<file path="src/rtl/bubble_sort_pkg.sv">
// Shared definitions for the bubble sort sequencer: controller state
// encoding and the default batch geometry.
package bubble_sort_pkg;

    localparam int DEFAULT_WIDTH = 4;
    localparam int DEFAULT_DEPTH = 4;

    typedef enum logic [1:0] {
        LOAD  = 2'd0,
        SORT  = 2'd1,
        DRAIN = 2'd2
    } state_t;

endpackage

</file>
<file path="src/rtl/bubble_cmp_swap.sv">
// Combinational compare-swap cell: orders one pair of unsigned words.
// Equal words are passed straight through and never flagged as a swap.
module bubble_cmp_swap #(
    parameter int WIDTH = bubble_sort_pkg::DEFAULT_WIDTH
) (
    input  logic [WIDTH-1:0] a,
    input  logic [WIDTH-1:0] b,
    output logic [WIDTH-1:0] lo,
    output logic [WIDTH-1:0] hi,
    output logic             swap
);

    // Strict greater-than keeps equal pairs in place.
    always_comb begin
        swap = (a > b);
        lo   = swap ? b : a;
        hi   = swap ? a : b;
    end

endmodule

</file>
<file path="src/rtl/bubble_sort_ctrl.sv">
// Bubble sort sequencer: loads DEPTH words over a valid/ready input,
// sorts them with one compare-swap per cycle, then streams them out
// smallest first over a valid/ready output with a last marker.
// Optional feature: define SORT_EARLY_EXIT_EN to leave SORT as soon as a
// full pass completes without any swap.
module bubble_sort_ctrl
    import bubble_sort_pkg::*;
#(
    parameter int WIDTH = DEFAULT_WIDTH,
    parameter int DEPTH = DEFAULT_DEPTH
) (
    input  logic             clk,
    input  logic             rst,
    input  logic             in_valid,
    input  logic [WIDTH-1:0] in_data,
    output logic             in_ready,
    output logic             out_valid,
    output logic [WIDTH-1:0] out_data,
    output logic             out_last,
    input  logic             out_ready,
    output logic             busy
);

    localparam int PW = (DEPTH > 1) ? $clog2(DEPTH) : 1;
    localparam logic [PW-1:0] LAST_IDX  = PW'(DEPTH - 1);
    localparam logic [PW-1:0] LAST_PASS = PW'(DEPTH - 2);

    state_t           state;
    state_t           next_state;
    logic [WIDTH-1:0] mem [DEPTH];
    logic [PW-1:0]    wr_ptr;
    logic [PW-1:0]    rd_ptr;
    logic [PW-1:0]    pass;
    logic [PW-1:0]    j;
    logic [PW-1:0]    j_nxt;
    logic [PW-1:0]    j_lim;

    logic             in_fire;
    logic             out_fire;
    logic             load_done;
    logic             pass_end;
    logic             sort_done;
    logic             drain_done;

    logic [WIDTH-1:0] cmp_lo;
    logic [WIDTH-1:0] cmp_hi;
    logic             cmp_swap;

    assign j_nxt = j + PW'(1);
    // Each pass bubbles one more word into its final slot, so the
    // last compared index shrinks by one per pass.
    assign j_lim = LAST_PASS - pass;

    bubble_cmp_swap #(.WIDTH(WIDTH)) u_cmp (
        .a    (mem[j]),
        .b    (mem[j_nxt]),
        .lo   (cmp_lo),
        .hi   (cmp_hi),
        .swap (cmp_swap)
    );

    assign in_fire    = in_valid && in_ready;
    assign out_fire   = out_valid && out_ready;
    assign load_done  = in_fire && (wr_ptr == LAST_IDX);
    assign pass_end   = (j == j_lim);
    assign drain_done = out_fire && out_last;

`ifdef SORT_EARLY_EXIT_EN
    logic swapped;

    // The current compare counts too: a swap on the final pair of a
    // pass must keep the sort running.
    assign sort_done = (state == SORT) && pass_end &&
                       ((pass == LAST_PASS) || !(swapped || cmp_swap));

    // Tracks whether the pass in progress has swapped anything yet.
    always_ff @(posedge clk) begin
        if (rst) begin
            swapped <= 1'b0;
        end else if (state == SORT && !pass_end) begin
            swapped <= swapped | cmp_swap;
        end else begin
            swapped <= 1'b0;
        end
    end
`else
    assign sort_done = (state == SORT) && pass_end && (pass == LAST_PASS);
`endif

    // State register.
    always_ff @(posedge clk) begin
        // NOTE: non-blocking assignments for every flop so all registers
        // update from the same pre-edge values regardless of block order.
        if (rst) begin
            state <= LOAD;
        end else begin
            state <= next_state;
        end
    end

    // Next-state decode.
    always_comb begin
        // NOTE: default first so no path through the case leaves the
        // output unassigned, which would infer a latch.
        next_state = state;
        unique case (state)
            LOAD:    if (load_done)  next_state = SORT;
            SORT:    if (sort_done)  next_state = DRAIN;
            DRAIN:   if (drain_done) next_state = LOAD;
            default: next_state = LOAD;
        endcase
    end

    // Output decode; out_data is forced to zero outside DRAIN.
    always_comb begin
        in_ready  = (state == LOAD);
        busy      = (state == SORT);
        out_valid = (state == DRAIN);
        out_data  = out_valid ? mem[rd_ptr] : '0;
        out_last  = out_valid && (rd_ptr == LAST_IDX);
    end

    // Word storage, pointers and sort counters.
    always_ff @(posedge clk) begin
        if (rst) begin
            wr_ptr <= '0;
            rd_ptr <= '0;
            pass   <= '0;
            j      <= '0;
            // NOTE: the array is cleared on reset because out_data and a
            // discarded batch must never expose stale words; with only
            // DEPTH entries this is a handful of flops, not a RAM.
            for (int i = 0; i < DEPTH; i++) begin
                mem[i] <= '0;
            end
        end else begin
            case (state)
                LOAD: begin
                    pass <= '0;
                    j    <= '0;
                    if (in_fire) begin
                        mem[wr_ptr] <= in_data;
                        wr_ptr      <= load_done ? '0 : wr_ptr + PW'(1);
                    end
                end
                SORT: begin
                    mem[j]     <= cmp_lo;
                    mem[j_nxt] <= cmp_hi;
                    if (pass_end) begin
                        j    <= '0;
                        pass <= sort_done ? '0 : pass + PW'(1);
                    end else begin
                        j <= j_nxt;
                    end
                end
                DRAIN: begin
                    if (out_fire) begin
                        rd_ptr <= out_last ? '0 : rd_ptr + PW'(1);
                    end
                end
                default: ;
            endcase
        end
    end

endmodule

</file>
<file path="config.mk">
export PLATFORM = asap7
export DESIGN_NAME = bubble_sort_ctrl
export DESIGN_NICKNAME = d
export VERILOG_FILES = /design/src/rtl/bubble_sort_pkg.sv /design/src/rtl/bubble_cmp_swap.sv /design/src/rtl/bubble_sort_ctrl.sv
export SDC_FILE = /design/constraint.sdc
export NUM_CORES = 1
export LEC_CHECK = 0
export ABC_CLOCK_PERIOD_IN_PS = 328
export BUFFER_PORTS_ARGS = -buffer_cell BUFx4_ASAP7_75t_R
export CORE_MARGIN = 0.5
export CORE_UTILIZATION = 50
export CORNER = BC
export DETAILED_ROUTE_END_ITERATION = 16
export GPL_TIMING_DRIVEN = 0
export PLACE_DENSITY = 0.72
export SLEW_MARGIN = 20
export SYNTH_ARGS = -nofsm -noshare
export SYNTH_HDL_FRONTEND = slang
export SYNTH_HIERARCHICAL = 1
export SYNTH_MINIMUM_KEEP_SIZE = 0
export SYNTH_SLANG_ARGS = --single-unit
</file>
<file path="constraint.sdc">
# times in ps, capacitances in fF
create_clock -name clk -period 328 [get_ports clk]
set_input_delay 16.4 -clock clk [delete_from_list [all_inputs] [get_ports clk]]
set_output_delay 16.4 -clock clk [all_outputs]
set_load 0.5 [all_outputs]
</file>
==> results_dict.tcl, run 1 <==
set metrics [dict create \
    worst_slew_pin_slew_ps 61.3 \
    timing_worst_setup_path_type "reg -> reg" \
    peakVddDrop_uv 3440 \
    maxSlewViolCount 0 \
    leakagePower_nw 27.3 \
    fill_cells 351 \
    yosys_warnings 33 \
    global_route.usage.m2_pct 22.2 \
    max-cap-violations 0 \
    detail_route.drc_violations 0 \
    fin_skew_ps 4.00 \
    post_drt_wl_per_cell_um 1.78 \
    insertedDiodeCount 0 \
    fin_nets 318 \
    cts.sinks 30 \
    critPathRequiredTime_ps 367 \
    hold_violations 0 \
    numPortBuffers 15 \
    grt_use_m3_pct 22.2 \
    die_height_um 9.21 \
    drt_pass1_iterations 4 \
    fp.dieArea_um2 84.8 \
    setup_repair_after_global_routing_missed_its_margin "no" \
    max_clock_freq_mhz 3220 \
    critical_path_arrival_ps 350 \
    insertion_delay_ps 39 \
    clk_transition_reported_paths_ps 26 \
    most_heavily_used_metal_layer_in_global_routing "M3" \
    tritoncts "built" \
    routed_wl_um 660 \
    vias_in_the_first_global_route 2433 \
    syn-num-nets 297 \
    flow.area_growth_from_synthesis_pct 13.5 \
    post_synthesis_cell_area_um2 33.7 \
    synth.avg_cell_area_um2 0.117 \
    timing.max_slew.rel_slack_pct 80.8 \
    clockRootBuffer "BUFx2" \
    clock_tree.buffer_depth 2 \
    crit_path_start_kind "flop" \
    global_route.usage.total_pct 10.1 \
    layout_min_cycle_time_ps 311 \
    htree_num_levels 2 \
    cts_post_setup_buffers_inserted 0 \
    drive_above_1_share_pct 39.2 \
    antenna_left 0 \
    finalWeightedCongestion 0.549 \
    outcome "finished, final reports clean" \
    io-pin-count 16 \
    die-width_um 9.21 \
    cp_max_fo 19 \
    power_density_nw_per_um2 9480 \
    critPathCaptureType "flop" \
    syn_inst 289 \
    final_min_period_over_clock_period_pct 94.8 \
    dp.final_hpwl_um 523 \
    floorplan.initialDensity_pct 51.0 \
    cts_buffers 5 \
    grtUsagem4_pct 2.05 \
    grt_first_pass_wirelength_um 1100 \
    total_vias_in_the_final_route 2592 \
    design.core.area_um2 66.0 \
    core.rowCount 30 \
    holdCritPathClass "in -> reg" \
    final_util_pct 57.9 \
    setup_total_negative_slack_ps 0 \
    detail_route.vias_per_cell 6.99 \
    dr.first_iter.drc_count 41 \
    global_route.overflow_total 0 \
    finalSetupViolCount 0 \
    pin_count_of_the_biggest_net_entering_global_routing 12 \
]
[cells in the final DEF, fill, tap and decap left out, types with 12 or more instances in the layout]
master,count
DFFHQNx1,30
INVx1,28
AND2x2,26
NAND2x1,26
AO21x1,19
OA211x2,18
OA21x2,16
NOR2x1,15
BUFx4,15
BUFx2,14
OR3x1,13
AND3x1,13
AO221x1,12
[power by group]
part | internal, mW | total (mW) | switching, mW
clock | 0.103 | 0.160 | 0.0572
combinational | 0.0279 | 0.0545 | 0.0266
sequential | 0.143 | 0.148 | 0.00509
total | 0.274 | 0.363 | 0.0889
[per-stage QoR]
step	setup slack, ps	hold slack (ps)	cells	total power, mW	cell area [µm²]
final	17.2	8.02	371	0.363	38.2
after global routing	8.02	7.75	371	0.368	38.2
after CTS	6.19	8.13	372	0.362	38.3
after detailed placement	5.58	52.0	364	0.208	37.0
after global placement	6.66	51.9	364	0.207	37.0
after floorplan	27.8	33.2	289	0.199	33.7
[final timing paths]
kind	from	slack [ps]	end	cells past startpoint
min	out_ready	8	flop	3
min reg2reg	wr_ptr[1]	54	state[0]	2
max	j[0]	17	mem[3][0]	13
max reg2reg	j[0]	17	mem[3][0]	13
[cell type report]
| class | instances | area (µm²) | share of cell area, % |
|---|---|---|---|
| multi-input combinational | 209 | 21.8 | 57.0 |
| sequential | 30 | 8.75 | 22.9 |
| tap | 60 | 1.75 | 4.57 |
| buffer | 17 | 1.56 | 4.08 |
| timing repair buffer | 15 | 1.53 | 4.00 |
| inverter | 32 | 1.53 | 4.00 |
| clock buffer | 7 | 1.24 | 3.24 |
| clock inverter | 1 | 0.0729 | 0.191 |
[layer usage]
| metal | routed length [µm] | share of wire, % |
|---|---|---|
| M7 | 0 | 0 |
| M4 | 36 | 5.5 |
| M6 | 0 | 0 |
| M3 | 358 | 54 |
| M5 | 9 | 1.4 |
| M2 | 255 | 39 |
[repair_timing]
item                       in CTS  in global routing
setup endpoints to repair       0                  1
resized for setup               0                  1
hold buffers                    0                  0
[critical path, stage by stage, from the launching register on]
cell and delay [ps]:
DFFHQNx1 42, BUFx6f 16, BUFx2 34, NAND2x1 9
OA211x2 27, AO21x1 31, INVx3 15, AO22x2 23
NOR3x1 11, OR4x1 27, AO22x1 19, AND2x2 18
AND2x2 15, OA22x2 18
Power figures use the tool's default switching activity.
==> run 2, diff against run 1 <==
--- a/config.mk
+++ b/config.mk
@@ -6,7 +6,7 @@
 export NUM_CORES = 1
 export LEC_CHECK = 0
 export ABC_CLOCK_PERIOD_IN_PS = 328
-export BUFFER_PORTS_ARGS = -buffer_cell BUFx4_ASAP7_75t_R
+export BUFFER_PORTS_ARGS = -buffer_cell BUFx2_ASAP7_75t_R
 export CORE_MARGIN = 0.5
 export CORE_UTILIZATION = 50
 export CORNER = BC
==> run 2 against run 1 <==
  * Sequential share of layout area grew 0.26 points
  * Final cell count is the same
  * Global-route usage grew 0.080 points
  * Hold slack lost 3.1 ps
  * Critical path depth is the same
==> results_dict.tcl, run 2 (synthesis gave the netlist of run 1 again) <==
set metrics [dict create \
    peakVddDrop_uv 3340 \
    layout_min_cycle_time_ps 312 \
    setup_repair_after_global_routing_missed_its_margin "no" \
    grt_first_pass_wirelength_um 1110 \
    tritoncts "built" \
    global_route.overflow_total 0 \
    insertion_delay_ps 39 \
    maxSlewViolCount 0 \
    htree_num_levels 2 \
    routed_wl_um 681 \
    max-cap-violations 0 \
    finalSetupViolCount 0 \
    hold_violations 0 \
    critical_path_arrival_ps 351 \
    clockRootBuffer "BUFx2" \
    timing.max_slew.rel_slack_pct 80.5 \
    drt_pass1_iterations 4 \
    cts.sinks 30 \
    post_drt_wl_per_cell_um 1.84 \
    cpMaxStageDelayCell "DFFHQNx1" \
    dr_wl_m3_um 378 \
    final_min_period_over_clock_period_pct 95.0 \
    holdCritPathClass "in -> reg" \
    total_power_mw 0.363 \
    total_vias_in_the_final_route 2642 \
    core.rowCount 30 \
    cp_max_fo 19 \
    numPortBuffers 15 \
    fin_skew_ps 3.59 \
    die-width_um 9.21 \
    vias_in_the_first_global_route 2413 \
    fp.dieArea_um2 84.8 \
    dr.max_layer_used "M5" \
    die_height_um 9.21 \
    layout_common_cells "30 x DFFHQNx1, 29 x BUFx2, 28 x INVx1, 26 x AND2x2, 26 x NAND2x1" \
    worst_slew_pin_slew_ps 62.4 \
    timing.critical_path.max_delay_family "compound AO/OA/AOI/OAI gates" \
    post_layout_nonfiller_instances 371 \
    setup_total_negative_slack_ps 0 \
    io-pin-count 16 \
    most_common_library_cell_in_the_layout_ignoring_fill_and_taps "DFFHQNx1" \
    dp.final_hpwl_um 537 \
    placed_cells 364 \
    cpMostUsedCell "AND2x2" \
    critPathMaxStageDelay_ps 42 \
    multiInputGateArea_um2 21.8 \
    cp_cell_sequence "BUFx6f, BUFx2, NAND2x1, OA211x2, AO21x1, INVx3, AO22x2, NOR3x1, OR4x1, AO22x1, AND2x2, AND2x2, OA22x2" \
    max_clock_freq_mhz 3210 \
    critPathRequiredTime_ps 367 \
    detail_route.drc_violations 0 \
    clock_tree.buffer_depth 2 \
    drt-m2-wl_um 257 \
    finalWeightedCongestion 0.529 \
    leakagePower_nw 26.7 \
    detail_route.vias_per_cell 7.12 \
    dr.first_iter.drc_count 65 \
    fill_cells 389 \
    cts_buffers 5 \
    outcome "finished, final reports clean" \
    flow.area_growth_from_synthesis_pct 12.2 \
    power_density_nw_per_um2 9600 \
    routed_wire_length_on_m4_um 37 \
    floorplan.initialDensity_pct 51.0 \
    timing_worst_setup_path_type "reg -> reg" \
    worst-path-buf-inv 3 \
    fin_nets 318 \
    design.core.area_um2 66.0 \
    antenna_left 0 \
    pin_count_of_the_biggest_net_entering_global_routing 12 \
    drive_above_1_share_pct 39.2 \
    critPathCaptureType "flop" \
    global_route.usage.total_pct 10.2 \
    clk_transition_reported_paths_ps 25 \
    regArea_um2 8.75 \
    insertedDiodeCount 0 \
    crit_path_start_kind "flop" \
]
## run 2: cell type report
cell class | count | area share [%]
Clock inverter | 1 | 0.193
Clock buffer | 7 | 3.28
Buffer | 17 | 4.13
Sequential cell | 30 | 23.1
Multi-Input combinational cell | 209 | 57.7
Inverter | 32 | 4.05
Timing Repair Buffer | 15 | 2.89
Tap cell | 60 | 4.63
## run 2: worst reg2reg max path, delay by kind of cell, from the launching register on
kind / cells / stage delay [ps]
AO/OA/AOI/OAI: 5 / 119
buffers and inverters: 3 / 67
flip-flops: 1 / 42
AND/OR/NAND/NOR: 5 / 84
## run 2: stage by stage
| step | util [%] | instance area, µm² | hold slack, ps | worst slack [ps] |
|---|---|---|---|---|
| 2_1_floorplan | - | 33.7 | 33.2 | 27.8 |
| 3_3_place_gp | 55.3 | 36.6 | 47.0 | 6.40 |
| 3_5_place_dp | 55.3 | 36.6 | 47.2 | 4.31 |
| 4_1_cts | 57.3 | 37.9 | 3.82 | 5.41 |
| 5_1_grt | 57.2 | 37.8 | 3.14 | 3.71 |
| 6_report | 57.2 | 37.8 | 4.95 | 16.4 |
## run 2: routing by layer
metal	global-route usage [%]	up-vias
M1	-	1062
M2	22.1	1463
M3	22.7	100
M4	2.00	17
M5	1.74	0
M6	0	0
M7	0	-
## run 2: timing repair
action / CTS / global route
setup buffers: 0 / 0
gates resized for setup: 0 / 1
setup endpoints to repair: 0 / 2
hold buffers: 0 / 0
## run 2: path summary, 6_finish.rpt
kind             start   endpoint  slack (ps)  depth (start not counted)
max               j[0]  mem[3][0]          16                         13
min          out_ready       flop           5                          3
max reg2reg       j[0]  mem[3][0]          16                         13
min reg2reg  wr_ptr[1]   state[0]          53                          2
## run 2: power breakdown
group | internal (mW) | switching, mW
combinational | 0.0267 | 0.0267
clock | 0.103 | 0.0582
sequential | 0.143 | 0.00516
total | 0.273 | 0.0900
==> run 3, diff against run 2 <==
--- a/config.mk
+++ b/config.mk
@@ -5,6 +5,7 @@
 export SDC_FILE = /design/constraint.sdc
 export NUM_CORES = 1
 export LEC_CHECK = 0
+export ABC_AREA = 1
 export ABC_CLOCK_PERIOD_IN_PS = 328
 export BUFFER_PORTS_ARGS = -buffer_cell BUFx2_ASAP7_75t_R
 export CORE_MARGIN = 0.5
@@ -12,7 +13,7 @@
 export CORNER = BC
 export DETAILED_ROUTE_END_ITERATION = 16
 export GPL_TIMING_DRIVEN = 0
-export PLACE_DENSITY = 0.72
+export PLACE_DENSITY = 0.71
 export SLEW_MARGIN = 20
 export SYNTH_ARGS = -nofsm -noshare
 export SYNTH_HDL_FRONTEND = slang
==> run 3 against run 2 <==
  * Non-clock buffer count fell by 3
  * Clock skew barely moved
  * Critical path depth stayed put
  * Critical path type unchanged
  * Global-route usage down 0.44 points
  * Via count is 4.0% higher
  * Synthesized area rose by 13%
  * Largest cell class unchanged
  * Setup slack better by 1.8 ps
  * Register-to-register slack improved by 2 ps
  * Final cell count grew 15%
  * Fmax rose by 0.58%
  * Largest power group is now sequential cells
  * Synthesized cell count is 17% higher
  * Utilization down 1.1 points
==> results_dict.tcl, run 3 <==
set metrics [dict create \
    outcome "finished, final reports clean" \
    syn_inst 338 \
    cts.sinks 30 \
    core.rowCount 32 \
    syn-num-nets 346 \
    drt_pass1_iterations 2 \
    reg2reg_setup_slack_ps 18 \
    crit_path_start_kind "flop" \
    tritoncts "built" \
    clock_tree.buffer_depth 2 \
    critical_path_arrival_ps 338 \
    fp.dieArea_um2 95.0 \
    cpMaxStageDelayCell "DFFHQNx2" \
    placed_cells 416 \
    critPathMaxStageDelay_ps 55 \
    hold_path_startpoint "in_data[0]" \
    grt_first_pass_wirelength_um 1190 \
    max-cap-violations 0 \
    clockRootBuffer "BUFx2" \
    total_power_mw 0.311 \
    detail_route.vias_per_cell 6.44 \
    post_drt_wl_per_cell_um 1.69 \
    cpMostUsedCell "NOR2x1" \
    synth.avg_cell_area_um2 0.113 \
    routed_wire_length_on_m4_um 35 \
    timing.critical_path.max_delay_family "compound AO/OA/AOI/OAI gates" \
    critical_path.reg2reg.startpoint "j[1]" \
    min_delay_path_depth 5 \
    post_synthesis_cell_area_um2 38.2 \
    critPathCaptureType "flop" \
    worst-path-buf-inv 1 \
    antenna_left 0 \
    htree_num_levels 2 \
    dr.first_iter.drc_count 57 \
    setup_total_negative_slack_ps 0 \
    worstReg2RegEnd "mem[0][2]" \
    maxSlewViolCount 0 \
    pin_count_of_the_biggest_net_entering_global_routing 11 \
    worst_hold_path_endpoint "mem[3][0]" \
    layout_min_cycle_time_ps 310 \
    cp_cell_sequence "INVx2, NOR2x1, AO22x1, AO221x1, NOR2x1, NOR2x1, OAI21x1, NAND3x1, NAND2x1, AND3x1, AO21x1, AOI21x1, NAND2x1" \
    final_design_instance_area_without_fill_um2 42.2 \
    final_min_period_over_clock_period_pct 94.5 \
    hold_violations 0 \
    worst_slew_pin_slew_ps 50.4 \
    fin_nets 370 \
    leakagePower_nw 27.7 \
    numPortBuffers 14 \
    worst_r2r_path_depth 13 \
    insertion_delay_ps 37 \
    yosys_warnings 33 \
    critPathRequiredTime_ps 356 \
    design.core.area_um2 75.1 \
    flow.area_growth_from_synthesis_pct 10.3 \
    max_clock_freq_mhz 3230 \
    timing_worst_setup_path_type "reg -> reg" \
    die_height_um 9.75 \
    drt-m2-wl_um 291 \
    io-pin-count 16 \
    total_vias_in_the_final_route 2748 \
    routed_wl_um 722 \
    final_util_pct 56.2 \
    pre_cts_ws_ps -8.14 \
    die-width_um 9.75 \
    post_layout_nonfiller_instances 427 \
    cts_buffers 5 \
    peakVddDrop_uv 1980 \
    floorplan.initialDensity_pct 50.9 \
    timing.max_slew.rel_slack_pct 84.2 \
    dp.final_hpwl_um 597 \
    fin_skew_ps 3.62 \
    dr_wl_m3_um 386 \
    drive_above_1_share_pct 19.3 \
    finalSetupViolCount 0 \
    most_common_library_cell_in_the_layout_ignoring_fill_and_taps "NAND2x1" \
    vias_in_the_first_global_route 2641 \
    setup_repair_after_global_routing_missed_its_margin "no" \
    cp_max_fo 7 \
    global_route.usage.total_pct 9.71 \
    dpl_cell_area_um2 41.1 \
    clk_transition_reported_paths_ps 23 \
    insertedDiodeCount 0 \
    detail_route.drc_violations 0 \
    global_route.overflow_total 0 \
    finalWeightedCongestion 0.570 \
    worst_slack_ps 18.2 \
    power_density_nw_per_um2 7370 \
    hold_ws_ps 9.93 \
    holdCritPathClass "in -> reg" \
    layout_common_cells "71 x NAND2x1, 40 x AO21x1, 38 x INVx1, 32 x AOI21x1" \
]
## run 3: cell count changes in the layout (fill, tap and decap cells not counted), sizes merged, moves of 18 or more
cell and change:
NAND2 +47, NOR2 +18, OA211 -18, AND2 -23, AOI21 +29, AO21 +20
## run 3: power breakdown
group	total (mW)	leakage [nW]	switching (mW)	internal (mW)
Clock	0.101	0.576	0.0485	0.0521
Combinational	0.0629	22.2	0.0415	0.0214
Sequential	0.148	4.97	0.00420	0.143
Total	0.311	27.7	0.0942	0.217
## run 3: routing by layer
layer	up-vias	GRT usage, %	share of wire [%]
M5	0	1.89	1.1
M4	12	1.86	4.8
M1	1152	-	-
M6	0	0	0
M3	89	21.0	53
M2	1495	21.8	40
M7	-	0	0
## run 3: what timing repair did
action,in CTS,in global routing
pin swaps,0,1
gates cloned,0,0
hold buffers,0,1
resized for setup,1,1
endpoints found under the setup margin,6,7
setup buffers,0,2
hold endpoints to repair,0,1
## run 3: layout make-up
type / instances / area (µm²)
inverters: 48 / 2.35
repair buffers: 17 / 1.27
plain buffers: 12 / 1.40
fillers: 454 / 32.9
well taps: 64 / 1.87
multi-input cells: 248 / 25.8
flip-flops and latches: 30 / 8.76
clock buffers: 8 / 0.787
## run 3: worst max-delay path by stage
stage / startpoint / end / slack, ps / cells after the start
after floorplan: j[1] / mem[0][1] / 21 / 13
after global placement: j[1] / mem[2][2] / -6 / 13
after detailed placement: j[1] / mem[0][2] / -8 / 13
after CTS: j[1] / mem[0][2] / 4 / 13
after global routing: j[1] / mem[0][2] / 4 / 13
final: j[1] / mem[0][2] / 18 / 13
## run 3: worst min-delay path, stage by stage
cell and delay [ps]:
BUFx2 11, NAND2x1 10, NAND3x1 8, OAI21x1 10, NOR2x1 6
